File: src/rtl/cam_pkg.sv
// rtl/cam_pkg.sv - shared types and constants for the camera window capture (CAM_BYTE_PAIR_EN widens pixels)
package cam_pkg;

  typedef enum logic [1:0] {
    WAIT_VS,
    WAIT_LINE,
    IN_LINE,
    DONE
  } cam_state_t;

  localparam int CAM_STEP_W = 4;

`ifdef CAM_BYTE_PAIR_EN
  localparam int CAM_WR_MULT = 2;
`else
  localparam int CAM_WR_MULT = 1;
`endif

endpackage

File: src/rtl/cam_window_capture_if.sv
// rtl/cam_window_capture_if.sv - camera input bus and frame-buffer write bus of the capture block
interface cam_window_capture_if #(
  parameter int DATA_W = 8,
  parameter int ADDR_W = 17
);
  import cam_pkg::*;

  localparam int WR_W = DATA_W * CAM_WR_MULT;

  logic              vsync;
  logic              href;
  logic [DATA_W-1:0] d_in;
  logic              wr_en;
  logic [ADDR_W-1:0] wr_addr;
  logic [WR_W-1:0]   wr_data;

  modport master (
    output vsync, href, d_in,
    input  wr_en, wr_addr, wr_data
  );

  modport slave (
    input  vsync, href, d_in,
    output wr_en, wr_addr, wr_data
  );

endinterface

File: src/rtl/cam_edge_sync.sv
// rtl/cam_edge_sync.sv - single register stage with rise/fall detect on the registered value
module cam_edge_sync (
  input  logic clk,
  input  logic rst_n,
  input  logic d,
  output logic q,
  output logic rise,
  output logic fall
);

  logic q_d;

  always_ff @(posedge clk or negedge rst_n) begin
    if (!rst_n) begin
      q   <= 1'b0;
      q_d <= 1'b0;
    end else begin
      q   <= d;
      q_d <= q;
    end
  end

  assign rise = q & ~q_d;
  assign fall = ~q & q_d;

endmodule

File: src/rtl/cam_window_capture.sv
// rtl/cam_window_capture.sv - windowed, line-decimated camera capture to linear frame-buffer writes
// CAM_BYTE_PAIR_EN: two bytes per pixel, wr_data is the byte pair with the first byte in the upper half
module cam_window_capture
  import cam_pkg::*;
#(
  parameter int DATA_W = 8,
  parameter int PIX_W  = 10,
  parameter int LINE_W = 9,
  parameter int ADDR_W = 17
) (
  input  logic                  pclk,
  input  logic                  res_n,
  cam_window_capture_if.slave   cam,
  input  logic [PIX_W-1:0]      x_start,
  input  logic [PIX_W-1:0]      x_len,
  input  logic [LINE_W-1:0]     y_start,
  input  logic [LINE_W-1:0]     y_len,
  input  logic [CAM_STEP_W-1:0] y_step,
  output logic [LINE_W-1:0]     line_cnt,
  output logic                  frame_done,
  output logic                  overflow
);

  cam_state_t state, state_nxt;

  logic vs_q, vs_rise, vs_fall;
  logic hr_q, hr_rise, hr_fall;

  logic [PIX_W:0]          xs_s, xe_s, pix_q, p_cur;
  logic [LINE_W:0]         ys_s, ye_s, line_ext;
  logic [CAM_STEP_W-1:0]   step_s, step_cnt;
  logic [LINE_W-1:0]       line_idx;
  logic [ADDR_W-1:0]       addr_q;
  logic [DATA_W-1:0]       d_q;
  logic                    cap_q, addr_full;
  logic                    line_start, line_active, y_in_win, line_hit, cap_now;
  logic                    pix_due, x_hit, write_due, last_line;

  cam_edge_sync u_vs_sync (.clk(pclk), .rst_n(res_n), .d(cam.vsync), .q(vs_q), .rise(vs_rise), .fall(vs_fall));
  cam_edge_sync u_hr_sync (.clk(pclk), .rst_n(res_n), .d(cam.href),  .q(hr_q), .rise(hr_rise), .fall(hr_fall));

  // The first pixel of a line is presented in the same cycle the href rise is seen.
  assign line_start  = (state == WAIT_LINE) && hr_rise && !vs_q;
  assign line_active = line_start || ((state == IN_LINE) && hr_q);
  assign line_ext    = {1'b0, line_cnt};
  assign y_in_win    = (line_ext >= ys_s) && (line_ext < ye_s);
  assign line_hit    = y_in_win && (step_cnt == '0);
  assign cap_now     = line_start ? line_hit : cap_q;
  assign p_cur       = line_start ? '0 : pix_q;
  assign x_hit       = !p_cur[PIX_W] && (p_cur >= xs_s) && (p_cur < xe_s);
  assign write_due   = line_active && cap_now && pix_due && x_hit;
  assign last_line   = (ys_s != ye_s) && (({1'b0, line_idx} + (LINE_W+1)'(1)) == ye_s);

  assign cam.wr_en   = write_due && !addr_full;
  assign cam.wr_addr = addr_q;

`ifdef CAM_BYTE_PAIR_EN
  logic              ph_q, byte_ph;
  logic [DATA_W-1:0] hi_q;

  assign byte_ph     = line_start ? 1'b0 : ph_q;
  assign pix_due     = byte_ph;
  assign cam.wr_data = {hi_q, d_q};

  always_ff @(posedge pclk or negedge res_n) begin
    if (!res_n) begin
      ph_q <= 1'b0;
      hi_q <= '0;
    end else begin
      ph_q <= line_active ? ~byte_ph : 1'b0;
      if (line_active && !byte_ph) hi_q <= d_q;
    end
  end
`else
  assign pix_due     = 1'b1;
  assign cam.wr_data = d_q;
`endif

  always_ff @(posedge pclk or negedge res_n) begin
    if (!res_n) state <= WAIT_VS;
    else        state <= state_nxt;
  end

  always_comb begin
    state_nxt  = state;
    frame_done = 1'b0;
    if (vs_rise) begin
      state_nxt = WAIT_VS;
    end else begin
      case (state)
        WAIT_VS:   if (vs_fall) state_nxt = WAIT_LINE;
        WAIT_LINE: if (line_start) state_nxt = IN_LINE;
        IN_LINE: begin
          if (hr_fall) begin
            if (last_line) begin
              state_nxt  = DONE;
              frame_done = 1'b1;
            end else begin
              state_nxt = WAIT_LINE;
            end
          end
        end
        DONE:      state_nxt = DONE;
        default:   state_nxt = WAIT_VS;
      endcase
    end
  end

  always_ff @(posedge pclk or negedge res_n) begin
    if (!res_n) begin
      d_q       <= '0;
      xs_s      <= '0;
      xe_s      <= '0;
      ys_s      <= '0;
      ye_s      <= '0;
      step_s    <= '0;
      step_cnt  <= '0;
      line_cnt  <= '0;
      line_idx  <= '0;
      pix_q     <= '0;
      cap_q     <= 1'b0;
      addr_q    <= '0;
      addr_full <= 1'b0;
      overflow  <= 1'b0;
    end else begin
      d_q <= cam.d_in;
      if (vs_fall) begin
        xs_s      <= {1'b0, x_start};
        xe_s      <= {1'b0, x_start} + {1'b0, x_len};
        ys_s      <= {1'b0, y_start};
        ye_s      <= {1'b0, y_start} + {1'b0, y_len};
        step_s    <= (y_step == '0) ? CAM_STEP_W'(1) : y_step;
        step_cnt  <= '0;
        line_cnt  <= '0;
        addr_q    <= '0;
        addr_full <= 1'b0;
        overflow  <= 1'b0;
      end
      if (hr_rise && !vs_q && (state != WAIT_VS) && (line_cnt != '1))
        line_cnt <= line_cnt + LINE_W'(1);
      // step_cnt tracks the decimation phase of in-window lines, avoiding a divider
      if (line_start) begin
        cap_q    <= line_hit;
        line_idx <= line_cnt;
        if (y_in_win)
          step_cnt <= (step_cnt == step_s - CAM_STEP_W'(1)) ? '0 : step_cnt + CAM_STEP_W'(1);
      end
      if (line_active)
        pix_q <= (pix_due && !p_cur[PIX_W]) ? p_cur + (PIX_W+1)'(1) : p_cur;
      // The all-ones address is used once; any later write is dropped and flagged.
      if (write_due) begin
        if (addr_full)   overflow  <= 1'b1;
        else if (&addr_q) addr_full <= 1'b1;
        else             addr_q    <= addr_q + ADDR_W'(1);
      end
    end
  end

endmodule

File: src/flat_wrapper.sv
// flat-port wrapper written by rule: the top's interface ports become plain ports
module cam_window_capture_flat import cam_pkg::*;
#(
  parameter int DATA_W = 8,
  parameter int PIX_W  = 10,
  parameter int LINE_W = 9,
  parameter int ADDR_W = 17
)
  (pclk, res_n, x_start, x_len, y_start, y_len, y_step, line_cnt, frame_done, overflow, cam_vsync, cam_href, cam_d_in, cam_wr_en, cam_wr_addr, cam_wr_data);
  cam_window_capture_if #(.DATA_W(DATA_W), .ADDR_W(ADDR_W)) cam_i ();
  input  logic pclk;
  input  logic res_n;
  input  logic [PIX_W-1:0] x_start;
  input  logic [PIX_W-1:0] x_len;
  input  logic [LINE_W-1:0] y_start;
  input  logic [LINE_W-1:0] y_len;
  input  logic [CAM_STEP_W-1:0] y_step;
  output logic [LINE_W-1:0] line_cnt;
  output logic frame_done;
  output logic overflow;
  input wire logic [$bits(cam_i.vsync)-1:0] cam_vsync;
  input wire logic [$bits(cam_i.href)-1:0] cam_href;
  input wire logic [$bits(cam_i.d_in)-1:0] cam_d_in;
  output wire logic [$bits(cam_i.wr_en)-1:0] cam_wr_en;
  output wire logic [$bits(cam_i.wr_addr)-1:0] cam_wr_addr;
  output wire logic [$bits(cam_i.wr_data)-1:0] cam_wr_data;
  assign cam_i.vsync = cam_vsync;
  assign cam_i.href = cam_href;
  assign cam_i.d_in = cam_d_in;
  assign cam_wr_en = cam_i.wr_en;
  assign cam_wr_addr = cam_i.wr_addr;
  assign cam_wr_data = cam_i.wr_data;
  cam_window_capture #(.DATA_W(DATA_W), .PIX_W(PIX_W), .LINE_W(LINE_W), .ADDR_W(ADDR_W)) u_core (.pclk(pclk), .res_n(res_n), .cam(cam_i), .x_start(x_start), .x_len(x_len), .y_start(y_start), .y_len(y_len), .y_step(y_step), .line_cnt(line_cnt), .frame_done(frame_done), .overflow(overflow));
endmodule
File: config.mk
export PLATFORM = asap7
export DESIGN_NAME = cam_window_capture_flat
export DESIGN_NICKNAME = d
export VERILOG_FILES = /design/src/rtl/cam_pkg.sv /design/src/rtl/cam_window_capture_if.sv /design/src/rtl/cam_edge_sync.sv /design/src/rtl/cam_window_capture.sv /design/src/flat_wrapper.sv
export SDC_FILE = /design/constraint.sdc
export NUM_CORES = 1
export LEC_CHECK = 0
export BUFFER_PORTS_ARGS = -buffer_cell BUFx2_ASAP7_75t_R
export CORE_MARGIN = 3
export CORE_UTILIZATION = 40
export CORNER = TC
export CTS_BUF_LIST = BUFx2_ASAP7_75t_R
export CTS_CLUSTER_SIZE = 14
export DETAILED_ROUTE_END_ITERATION = 12
export PLACE_DENSITY = 0.58
export REMOVE_ABC_BUFFERS = 1
export SYNTH_ARGS = -nofsm -noshare
export SYNTH_HDL_FRONTEND = slang
export SYNTH_SLANG_ARGS = --single-unit
File: constraint.sdc
# times in ps, capacitances in fF
create_clock -name pclk -period 535 [get_ports pclk]
set_input_delay 0 -clock pclk [delete_from_list [all_inputs] [get_ports pclk]]
set_output_delay 0 -clock pclk [all_outputs]
set_load 5 [all_outputs]
---- After elaboration in Yosys (flattened, before gate mapping) ----
Index checks and enable logic that the tools add are counted.
word-level totals
  register bits after elaboration ......... 111
  latch bits .............................. 0
  bits in writable memories ............... 0
  memory bits (read-only) ................. 0
  output and inout bits ................... 37
  logic and storage cells ................. 105
  memories ................................ 0
cells by class
  add/subtract/negate cells ............... 8
  multiply operators ...................... 0
  div/mod/pow operators ................... 0
  $lt $le $gt $ge ......................... 4
  equality and inequality tests ........... 10
  shift operators ......................... 0
  mux-type cells .......................... 31
  bitwise gates (word level) .............. 8
  reduce and logical (&&, ||, !) cells .... 25
operators by type and width
  kind                   number
  $mux 17                4
  $mux 11                2
  $mux 4                 5
  $mux 9                 2
  $add 17x1->17 const B  1
  $reduce_and 17->1      1
  $logic_and 1x1->1      14
  $mux 1                 12
  $add 10x10->11         1
  $add 11x1->11 const B  1
  $ge 11x10->1           1
  $lt 11x11->1           1
  $add 9x1->10 const B   1
  $add 9x9->10           1
  $eq 10x10->1           1
  $lt 9x10->1            1
  $mux 2                 5
  $ne 9x10->1            1
  $add 9x1->9 const B    1
  $ge 9x9->1             1
  $ne 9x9->1 const B     1
  $logic_not 4->1        2
  $pmux 2 s4             1
  $ne 3x2->1 const B     2
  13 further kinds       23

---- Logic depth before layout (Yosys ltp) ----
Gate-level depths: netlist of run 1.
  depth in word-level cells ............... 10
  mapped depth ............................ 13
  depth with buffers taken out ............ 13

---- Modules after synthesis ----
Synthesis of run 1 repeated with hierarchy kept, for this count alone.
second synthesis, totals
  cells, all modules ...................... 735
  area, all modules ....................... 103.518 µm²
modules (own cells, without submodules)
  module              instances  cells an instance  area each (µm²)
  cam_window_capture  1          723                101.273
  cam_edge_sync       2          6                  1.123

---- Worst setup path before layout of run 1 ----
OpenSTA, ideal clock, no wires.
  kind .................................... register -> register
  start ................................... reg u_core.addr_q[0], in the netlist u_core.cam.wr_addr[0]
  end ..................................... reg u_core.addr_q[10], in the netlist u_core.cam.wr_addr[10]
  library setup time ...................... 18.9 ps
  arrival ................................. 421.4 ps
  data required time ...................... 516.1 ps
  slack ................................... 94.7 ps
  stages on the path, launching flop included .. 11
  path buffers ............................ 1
  clock period less this slack ............ 440.3 ps
  cell sequence ........................... DFFASRHQNx1 -> OR4x1 -> OR4x1 -> OR3x1 -> OR4x1 -> NOR2x1 -> AND5x2 -> BUFx6f -> AO21x1 -> OA211x2 -> AO21x2
between the ends
  word-level cells in the longest chain between the ends .. 4
  elaborated cells on any way between the ends .. 5
RTL lines
  what                                                       line                                                  text
  start, declared                                            cam_window_capture.sv:33                              logic [ADDR_W-1:0] addr_q;
  start signal, assigned                                     cam_window_capture.sv:154                             else addr_q <= addr_q + ADDR_W'(1);
  $add 17x1->17 / $reduce_and 17->1 (equally long branches)  cam_window_capture.sv:154, cam_window_capture.sv:153
  $mux 17 *                                                  cam_window_capture.sv:153                             else if (&addr_q) addr_full <= 1'b1;
  $mux 17 *                                                  cam_window_capture.sv:152                             if (addr_full) overflow <= 1'b1;
  $mux 17 *                                                  cam_window_capture.sv:151                             if (write_due) begin
Every way passes the cells marked *; elsewhere a longest branch is shown, timed or not.
A chain may end at the register's enable or synchronous reset.

---- Worst setup path in the final report of run 1 ----
  start ................................... reg u_core.u_hr_sync.q
  end ..................................... out cam_wr_en
between the ends
  word-level cells in the longest chain between the ends .. 9
  elaborated cells on any way between the ends .. 15
RTL lines
  what                                                    line                      text
  start, declared                                         cam_edge_sync.sv:6        output logic q,
  start signal, assigned                                  cam_edge_sync.sv:15       q <= 1'b0;
  start signal, assigned                                  cam_edge_sync.sv:18       q <= d;
  $and 1x1->1                                             cam_edge_sync.sv:23       assign rise = q & ~q_d;
  $logic_and 1x1->1 (2 in a row)                          cam_window_capture.sv:43  assign line_start = (state == WAIT_LINE) && hr_rise && !vs_q;
  $mux 11                                                 cam_window_capture.sv:49  assign p_cur = line_start ? '0 : pix_q;
  $ge 11x10->1 / $logic_not 1->1 (equally long branches)  cam_window_capture.sv:50  assign x_hit = !p_cur[PIX_W] && (p_cur >= xs_s) && (p_cur < xe_s);
  $logic_and 1x1->1 (2 in a row)                          cam_window_capture.sv:50
  $logic_and 1x1->1 *                                     cam_window_capture.sv:51  assign write_due = line_active && cap_now && pix_due && x_hit;
  $logic_and 1x1->1 *                                     cam_window_capture.sv:54  assign cam.wr_en = write_due && !addr_full;
  end, declared                                           flat_wrapper.sv:24        output wire logic [$bits(cam_i.wr_en)-1:0] cam_wr_en;
Marked as above.

==> results.json, run 1 <==
{
  "drt-vias-per-instance": 6.538,
  "overflow": 0,
  "fin_worst_skew_ps": 10.56,
  "required_ps": 535,
  "power.density_nw_per_um2": 4584,
  "synth-simple-area-share_pct": 18.82,
  "portBuffers": 90,
  "synth_xor_area_share_pct": 9.316,
  "synth_cells": 762,
  "dp_hpwl_mm": 1.906,
  "max_stage_delay_ps": 70,
  "tightest_slew_ps": 235.4,
  "grt_max_degree": 64,
  "yosys_warnings": 1,
  "finalHoldViolCount": 0,
  "die_h_um": 22.34,
  "htreeDepth": 3,
  "crit_arrival_ps": 507,
  "fmax_ghz": 1.972,
  "dieArea_um2": 498.9,
  "die_w_um": 22.34,
  "layout-drive-gt1-share_pct": 46.47,
  "relSlewSlack_pct": 26.43,
  "r2r_setup_slack_ps": 58,
  "cts_sinks": 111,
  "path_clk_slew_ps": 53,
  "cts_setup_buffers": 0,
  "crit_top_cell": "AND2x2",
  "netlist_area_um2": 106.7,
  "seq_area_frac_synth_pct": 39.42,
  "setup_violations": 0,
  "finalMaxSlewViolations": 0,
  "regArea_um2": 42.08,
  "dpl_worst_slack_ps": 65.54,
  "cp_top_family": "simple AND/OR/NAND/NOR gates",
  "finalWorstPathRequiredPeriod_ps": 507.1,
  "final_core_util_pct": 52.54,
  "drc": 0,
  "cts_tree": "done",
  "syn2layout_area_growth_pct": 27.86,
  "rsz0062_at_grt": "no",
  "power_mw": 0.6257,
  "setup_ws_ps": 27.88,
  "cp_slowest_cell": "DFFASRHQNx1",
  "yosys.cell_types.count": 40,
  "wire_per_inst_um": 2.043,
  "layout_common_cells": "300 x BUFx2, 111 x DFFASRHQNx1, 111 x TIEHIx1",
  "criticalPathCategory": "reg -> out",
  "worstSetupStartpointType": "flip-flop",
  "gp_congestion": 0.5306,
  "core_region_area_um2": 259.8,
  "yosys.area_share.adder_pct": 4.467,
  "cts_buffers": 9,
  "fin_crit_sh_pct": 94.79,
  "n_fill_cell": 1479,
  "nets": 1216,
  "final_common_cell": "BUFx2",
  "cts_buffer_depth": 2,
  "end_kind": "output pin",
  "critPathBufInv": 2,
  "synth_compound_area_share_pct": 21.77,
  "maxCapViolCount": 0,
  "drtIter0Drc": 174,
  "io-pin-count": 91,
  "grt_pass1_wl_mm": 4.062,
  "synth-async-reset-ratio_pct": 100.0,
  "critPathMaxFanout": 14,
  "rows": 59,
  "initial_core_util_pct": 41.09,
  "worstPathCellList": "BUFx6f, OR2x2, OR3x2, AND2x2, AO21x1, OR4x1, OAI21x1, NOR3x1, AND2x2, BUFx2",
  "p_leak_nw": 100.2,
  "status": "finished clean",
  "n_antenna_cell": 0,
  "grt_pass1_vias": 7957,
  "num_vias": 8355,
  "synth_comb_area_leader": "compound AO/OA/AOI/OAI gates",
  "ant_nets": 0,
  "grtUsageTotal_pct": 6.206,
  "ir_drop_uv": 1594,
  "wirelength_mm": 2.611,
  "yosys_register_bits": 111,
  "synth.avg_cell_area_um2": 0.1401,
  "cts_root_buf": "BUFx2",
  "first_pass_iters": 4,
  "hp-class": "in -> reg",
  "synthFlopType": "DFFASRHQNx1",
  "multi_input_area_um2": 58.07,
  "clk_latency_ps": 76
}
==> routing by layer <==
metal	share of wire, %	track usage (%)	wire (um)
M2	38	13.04	1002
M3	51	13.21	1332
M4	7.6	1.979	198
M5	3.0	1.764	78
M6	0	0	0
M7	0	0	0
==> what timing repair did <==
item,CTS,global route
gates resized for setup,0,2
endpoints found under the setup margin,0,1
hold buffers,195,6
hold endpoints to repair,102,11
==> worst register-to-register path: stages (launching register included) <==
cell	delay [ps]
DFFASRHQNx1	85
OR4x1	59
OR4x1	55
OR3x1	47
OR4x1	55
NOR2x1	23
AND5x2	68
AO21x1	29
OA211x2	25
AO21x1	16
==> logic make-up after synthesis <==
logic type,Yosys count
xor+xnor,62
other cells,1
flops,111
compound gates,208
buf+inv,129
simple gates,218
fa+ha+maj,33
==> cell type report <==
class	instances	share of cell area, %
well taps	118	2.521
inverters	100	3.215
repair buffers	302	16.34
clock inverters	5	0.4487
multi-input cells	521	42.55
clock buffers	10	0.5341
tie cells	111	3.557
flip-flops and latches	111	30.83
==> report_power, final <==
part,total (mW),internal (mW),switching [mW]
Combinational,0.260,0.151,0.109
Sequential,0.259,0.220,0.0386
Clock,0.107,0.0236,0.0836
==> sequential cells by signal (all words and copies together) (netlist names), 2 cells and up <==
name,count
u_core.line_cnt,9
u_core.cam.wr_data,8
u_core.step_cnt,4
u_core.xe_s,11
u_core.state,2
u_core.line_idx,9
u_core.xs_s,10
u_core.pix_q,11
u_core.ys_s,9
u_core.step_s,4
u_core.cam.wr_addr,17
u_core.ye_s,10
==> metrics by stage <==
step | cells | hold WS, ps | TNS (ps) | area, um^2
floorplan | 843 | -21.16 | -18.61 | 109.4
global placement | 1062 | 5.438 | 0 | 120.5
detailed placement | 1062 | 5.562 | 0 | 120.5
CTS | 1272 | 0.1956 | 0 | 136.0
global route | 1278 | 0.3797 | 0 | 136.5
finish | 1278 | 6.335 | 0 | 136.5
==> synthesized netlist by cell type, drive strengths merged, types with 12 or more instances <==
cell type | number | area (um^2)
DFFASRHQN | 111 | 42.08
INV | 100 | 4.389
AO21 | 82 | 7.217
XNOR2 | 43 | 6.896
AND2 | 36 | 3.149
OA21 | 36 | 3.674
NOR2 | 35 | 3.062
NAND2 | 31 | 2.712
BUF | 29 | 2.187
OR3 | 29 | 2.537
AND3 | 28 | 2.449
MAJ | 27 | 3.543
OA211 | 24 | 2.799
OR2 | 19 | 1.662
XOR2 | 19 | 3.047
OAI21 | 18 | 2.100
OR4 | 16 | 1.633
AND4 | 12 | 1.225
==> path summary, 6_finish.rpt <==
path | startpoint | endpoint | cells after the start
worst max-delay path | u_core.u_hr_sync.q | cam_wr_en | 10
worst min-delay path | x_len[9] | u_core.xe_s[9] | 5
worst max register to register | u_core.cam.wr_addr[0] | u_core.cam.wr_addr[2] | 9
worst min register to register | u_core.overflow | u_core.overflow | 1
max in group asynchronous | res_n | u_core.ye_s[6] | 6
min in group asynchronous | res_n | u_core.cam.wr_addr[3] | 7
No activity file was read; power rests on OpenSTA's default activity.
==> run 2: changes to the inputs <==
Settings changed: CTS_CLUSTER_SIZE 14 to unset, REMOVE_ABC_BUFFERS 1 to unset.
==> results.json, run 2 (synthesis gave the netlist of run 1 again) <==
{
  "num_vias": 8448,
  "place_area_um2": 120.2,
  "worstSetupStartpointType": "flip-flop",
  "syn2layout_area_growth_pct": 28.04,
  "nets": 1216,
  "maxCapViolCount": 0,
  "postLayoutCellArea_um2": 136.7,
  "cts_setup_buffers": 0,
  "overflow": 0,
  "cts_sinks": 111,
  "cts_buffer_depth": 2,
  "finalHoldViolCount": 0,
  "n_antenna_cell": 0,
  "final_common_cell": "BUFx2",
  "setup_violations": 0,
  "n_fill_cell": 1405,
  "crit_arrival_ps": 498,
  "status": "finished clean",
  "setup-tns-final_ps": 0,
  "finalMaxSlewViolations": 0,
  "layout-drive-gt1-share_pct": 46.68,
  "setup_ws_ps": 36.70,
  "drc": 0,
  "drtIter0Drc": 194,
  "portBuffers": 90,
  "die_w_um": 22.34,
  "dpl_worst_slack_ps": 56.10,
  "hp-class": "in -> reg",
  "initial_core_util_pct": 41.09,
  "rsz0062_at_grt": "no",
  "required_ps": 535,
  "largest_register_ffs": 17,
  "gp_congestion": 0.5526,
  "first_pass_iters": 4,
  "fin_crit_sh_pct": 93.14,
  "ir_drop_uv": 1424,
  "ant_nets": 0,
  "grt_max_degree": 61,
  "path_clk_slew_ps": 62,
  "critPathMaxFanout": 17,
  "grt_pass1_vias": 7671,
  "dieArea_um2": 498.9,
  "fin_worst_skew_ps": 11.46,
  "grtUsageTotal_pct": 6.299,
  "finalWorstPathRequiredPeriod_ps": 498.3,
  "clk_latency_ps": 78,
  "wirelength_mm": 2.673,
  "die_h_um": 22.34,
  "dp_hpwl_mm": 1.922,
  "io-pin-count": 91,
  "grt_pass1_wl_mm": 4.125,
  "htreeDepth": 3,
  "power.density_nw_per_um2": 4631,
  "final_core_util_pct": 52.61,
  "relSlewSlack_pct": 18.65,
  "core_region_area_um2": 259.8,
  "drt-vias-per-instance": 6.605,
  "p_leak_nw": 100.1,
  "cts_root_buf": "BUFx2",
  "cts_buffers": 9,
  "wire_per_inst_um": 2.090,
  "tightest_slew_ps": 260.3,
  "rows": 59,
  "end_kind": "output pin",
  "fmax_ghz": 2.007,
  "cts_tree": "done",
  "layout_common_cells": "302 x BUFx2, 111 x DFFASRHQNx1, 111 x TIEHIx1",
  "criticalPathCategory": "reg -> out"
}
## run 2: cell types whose count changed in the layout (fill, tap and decap cells not counted), sizes merged
cell	before	now
INV	104	105
## run 2: cell type report
| cell class | count | area [um^2] | area share, % |
|---|---|---|---|
| Tie cell | 111 | 4.855 | 3.552 |
| Tap cell | 118 | 3.441 | 2.518 |
| Inverter | 100 | 4.389 | 3.211 |
| Clock buffer | 10 | 0.7290 | 0.5334 |
| Multi-Input combinational cell | 521 | 58.22 | 42.60 |
| Sequential cell | 111 | 42.08 | 30.79 |
| Clock inverter | 6 | 0.7436 | 0.5441 |
| Timing Repair Buffer | 302 | 22.22 | 16.26 |
## run 2: per-layer routing
metal  wire length [um]  vias up  GRT usage (%)  part of all wire, %
M6                    0        0              0                    0
M4                  224       53          2.332                  8.4
M3                 1274      313          12.24                   48
M5                   61        0          1.325                  2.3
M7                    0        -              0                    0
M1                    -     3280              -                    -
M2                 1113     4802          14.72                   42
## run 2: path summary, 6_finish.rpt
| check | startpoint | endpoint | slack [ps] | depth (start not counted) |
|---|---|---|---|---|
| worst min register to register | u_core.overflow | u_core.overflow | 55 | 1 |
| worst max register to register | u_core.cam.wr_addr[0] | u_core.cam.wr_addr[11] | 57 | 9 |
| worst max-delay path | u_core.u_vs_sync.q | cam_wr_en | 37 | 10 |
| worst min-delay path | y_start[1] | u_core.ye_s[1] | 5 | 7 |
| min in group asynchronous | res_n | u_core.cam.wr_addr[3] | 13 | 7 |
| max in group asynchronous | res_n | u_core.step_s[0] | 434 | 6 |
## run 2: critical path: stages (launching register included)
cell and delay [ps]:
DFFASRHQNx1 89, NAND2x1 35, OR3x2 63, BUFx3 33, NAND2x1 18, XOR2x2 28, AOI211x1 9, AO22x1 35
AO21x2 47, AND2x2 34, BUFx2 27
## run 2: stage by stage
step	cells	total power [mW]	hold slack, ps
3_5_place_dp	1060	0.4966	5.573
4_1_cts	1270	0.6338	0.1154
2_1_floorplan	872	0.4575	-21.16
6_report	1279	0.6329	5.077
5_1_grt	1279	0.6576	0.1238
3_3_place_gp	1060	0.4960	5.551
## run 2: power by group
group	switching (mW)	internal [mW]	leakage, nW
Combinational	0.111	0.151	80.7
Sequential	0.0396	0.220	18.1
Clock	0.0863	0.0254	1.31
Total	0.237	0.396	100
## run 2: repair_timing
action                                 in CTS  in global routing
setup endpoints to repair                   1                  1
hold buffers                              194                  9
pin swaps                                   0                  0
gates resized for setup                     2                  2
endpoints found under the hold margin     105                 15
==> run 3: changes to the inputs <==
Settings changed: ABC_AREA set to 1, CORE_MARGIN 3 to 2, CTS_CLUSTER_SIZE set to 8, PLACE_DENSITY 0.58 to 0.57.
==> results.json, run 3 <==
{
  "hold_path_startpoint": "y_start[3]",
  "netlist_area_um2": 127.1,
  "rr_startpoint": "u_core.state[1]",
  "cp_slowest_cell": "DFFASRHQNx1",
  "fin_crit_sh_pct": 94.45,
  "fmax_ghz": 1.979,
  "synth_area_leader_cell": "DFFASRHQNx1",
  "synth_top_area_share_pct": 33.12,
  "first_pass_iters": 4,
  "htreeDepth": 3,
  "dieArea_um2": 476.2,
  "hp-class": "in -> reg",
  "cts_root_buf": "BUFx2",
  "die_w_um": 21.82,
  "grtUsageTotal_pct": 7.279,
  "path_clk_slew_ps": 56,
  "synth.avg_cell_area_um2": 0.1313,
  "p_clk_share_pct": 17.6,
  "nets": 1475,
  "pwr-share-comb_pct": 46.0,
  "die_h_um": 21.82,
  "initial_core_util_pct": 40.75,
  "whs_path_depth": 6,
  "dp_hpwl_mm": 2.009,
  "synthTopCellsByCount": "143 x NOR2x1, 127 x INVx1, 119 x NAND2x1",
  "setup-tns-final_ps": 0,
  "power.switching_mw": 0.2768,
  "status": "finished clean",
  "required_ps": 535,
  "clk_latency_ps": 79,
  "cts_buffer_depth": 2,
  "r2r_setup_slack_ps": 63,
  "seq_area_frac_synth_pct": 33.12,
  "yosys.cell_types.count": 41,
  "largest_register_ffs": 17,
  "instances_no_fill": 1550,
  "hold_end": "u_core.ys_s[3]",
  "cts_buffers": 9,
  "multi_input_area_um2": 74.93,
  "maxCapViolCount": 0,
  "r2r_cells": 15,
  "drc": 0,
  "yosys_register_bits": 111,
  "synthFlopType": "DFFASRHQNx1",
  "p_seq_share_pct": 36.4,
  "yosys_warnings": 1,
  "portBuffers": 90,
  "relSlewSlack_pct": 20.91,
  "wirelength_mm": 2.830,
  "n_fill_cell": 1719,
  "layout-drive-gt1-share_pct": 37.25,
  "core_region_area_um2": 311.8,
  "cts_sinks": 111,
  "drt-vias-per-instance": 6.209,
  "startpoint": "u_core.state[1]",
  "crit_arrival_ps": 505,
  "max_stage_delay_ps": 82,
  "gp_congestion": 0.5521,
  "post-synth-top-count-cell": "NOR2x1",
  "layout_common_cells": "351 x BUFx2, 143 x NOR2x1, 126 x INVx1",
  "criticalPathCategory": "reg -> out",
  "wire_per_inst_um": 1.826,
  "p_leak_nw": 118.6,
  "ant_nets": 0,
  "cts_tree": "done",
  "regArea_um2": 42.08,
  "grt_pass1_vias": 8956,
  "synth-async-reset-ratio_pct": 100.0,
  "finalMaxSlewViolations": 0,
  "finalHoldViolCount": 0,
  "fin_worst_skew_ps": 8.443,
  "synth_cells": 968,
  "worstPathCellList": "INVx3, NOR2x2, AOI21x1, NOR2x1, INVx1, NAND2x1, INVx1, NAND2x1, NOR2x1, NAND2x1, AOI21x1, BUFx4f, NAND2x2, NOR2x1, BUFx2",
  "reg2reg_to": "u_core.cam.wr_addr[5]",
  "tightest_slew_ps": 253.1,
  "synth_area_leaders": "DFFASRHQNx1 33%, NOR2x1 9.8%, NAND2x1 8.2%",
  "setup_violations": 0,
  "critPathMaxFanout": 18,
  "final_common_cell": "BUFx2",
  "io-pin-count": 91,
  "power.density_nw_per_um2": 4007,
  "internal-power_mw": 0.3669,
  "overflow": 0,
  "grt_pass1_wl_mm": 4.557,
  "p_sw_share_pct": 43.00,
  "ir_drop_uv": 1364,
  "syn2layout_area_growth_pct": 26.46,
  "end_kind": "output pin",
  "worstSetupStartpointType": "flip-flop",
  "dpl_worst_slack_ps": 70.94,
  "setup_ws_ps": 29.72,
  "finalWorstPathRequiredPeriod_ps": 505.3,
  "dpl.cell_count": 1270,
  "num_vias": 9624,
  "n_antenna_cell": 0,
  "rows": 65,
  "grt_max_degree": 64,
  "drtIter0Drc": 155,
  "whs_ps": 7.779
}
run 3: stage by stage:
| step | cell area [um^2] | utilization, % | power (mW) |
|---|---|---|---|
| floorplan | 131.9 | - | 0.4500 |
| global placement | 139.4 | 44.72 | 0.4841 |
| detailed placement | 139.4 | 44.72 | 0.4848 |
| CTS | 159.5 | 51.17 | 0.6377 |
| global route | 160.7 | 51.53 | 0.6731 |
| finish | 160.7 | 51.53 | 0.6438 |
run 3: how the worst max path moves through the flow:
stage | end | cells past startpoint
2_1_floorplan | u_core.cam.wr_addr[10] | 13
3_3_place_gp | cam_wr_en | 13
3_5_place_dp | cam_wr_en | 13
4_1_cts | cam_wr_en | 13
5_1_grt | cam_wr_en | 15
6_report | cam_wr_en | 15
run 3: kinds of logic after synthesis:
group | share of synthesized area [%]
AND/OR/NAND/NOR | 28.60
AO/OA/AOI/OAI | 19.64
buffers and inverters | 7.918
flip-flops | 33.12
XOR/XNOR | 9.628
adder cells (fa/ha/maj) | 1.067
other | 0.03443
run 3: power by group through the flow:
stage / clock (mW) / sequential, mW / combinational [mW]
6_report: 0.113 / 0.234 / 0.296
5_1_grt: 0.124 / 0.237 / 0.312
4_1_cts: 0.118 / 0.235 / 0.285
3_5_place_dp: 0 / 0.241 / 0.244
3_3_place_gp: 0 / 0.241 / 0.243
2_1_floorplan: 0 / 0.229 / 0.221
run 3: layout make-up:
| cell class | count | area share, % |
|---|---|---|
| multi-input cells | 680 | 46.63 |
| flip-flops and latches | 111 | 26.19 |
| repair buffers | 365 | 16.87 |
| inverters | 137 | 3.875 |
| tie cells | 111 | 3.022 |
| well taps | 130 | 2.359 |
| clock inverters | 6 | 0.5989 |
| clock buffers | 10 | 0.4537 |
run 3: metal layers:
metal	wire, um	up-vias	part of all wire [%]	global-route usage [%]
M7	0	-	0	0
M6	0	0	0	0
M5	68	0	2.4	1.490
M4	174	70	6.1	2.056
M3	1473	354	52	15.64
M2	1114	5360	39	15.93
M1	-	3840	-	-
run 3: critical path: cells and delay by family, from the launching register on:
family | cells | cell delay [ps]
DFF | 1 | 82
buffers and inverters | 5 | 120
AOI/OAI and AO/OA | 2 | 48
and+or+nand+nor | 8 | 168
run 3: what timing repair did:
item	in CTS	in global routing
hold buffers	248	4
pin swaps	3	1
resized for setup	2	3
setup endpoints to repair	1	1
setup buffers	3	9
hold endpoints to repair	107	4
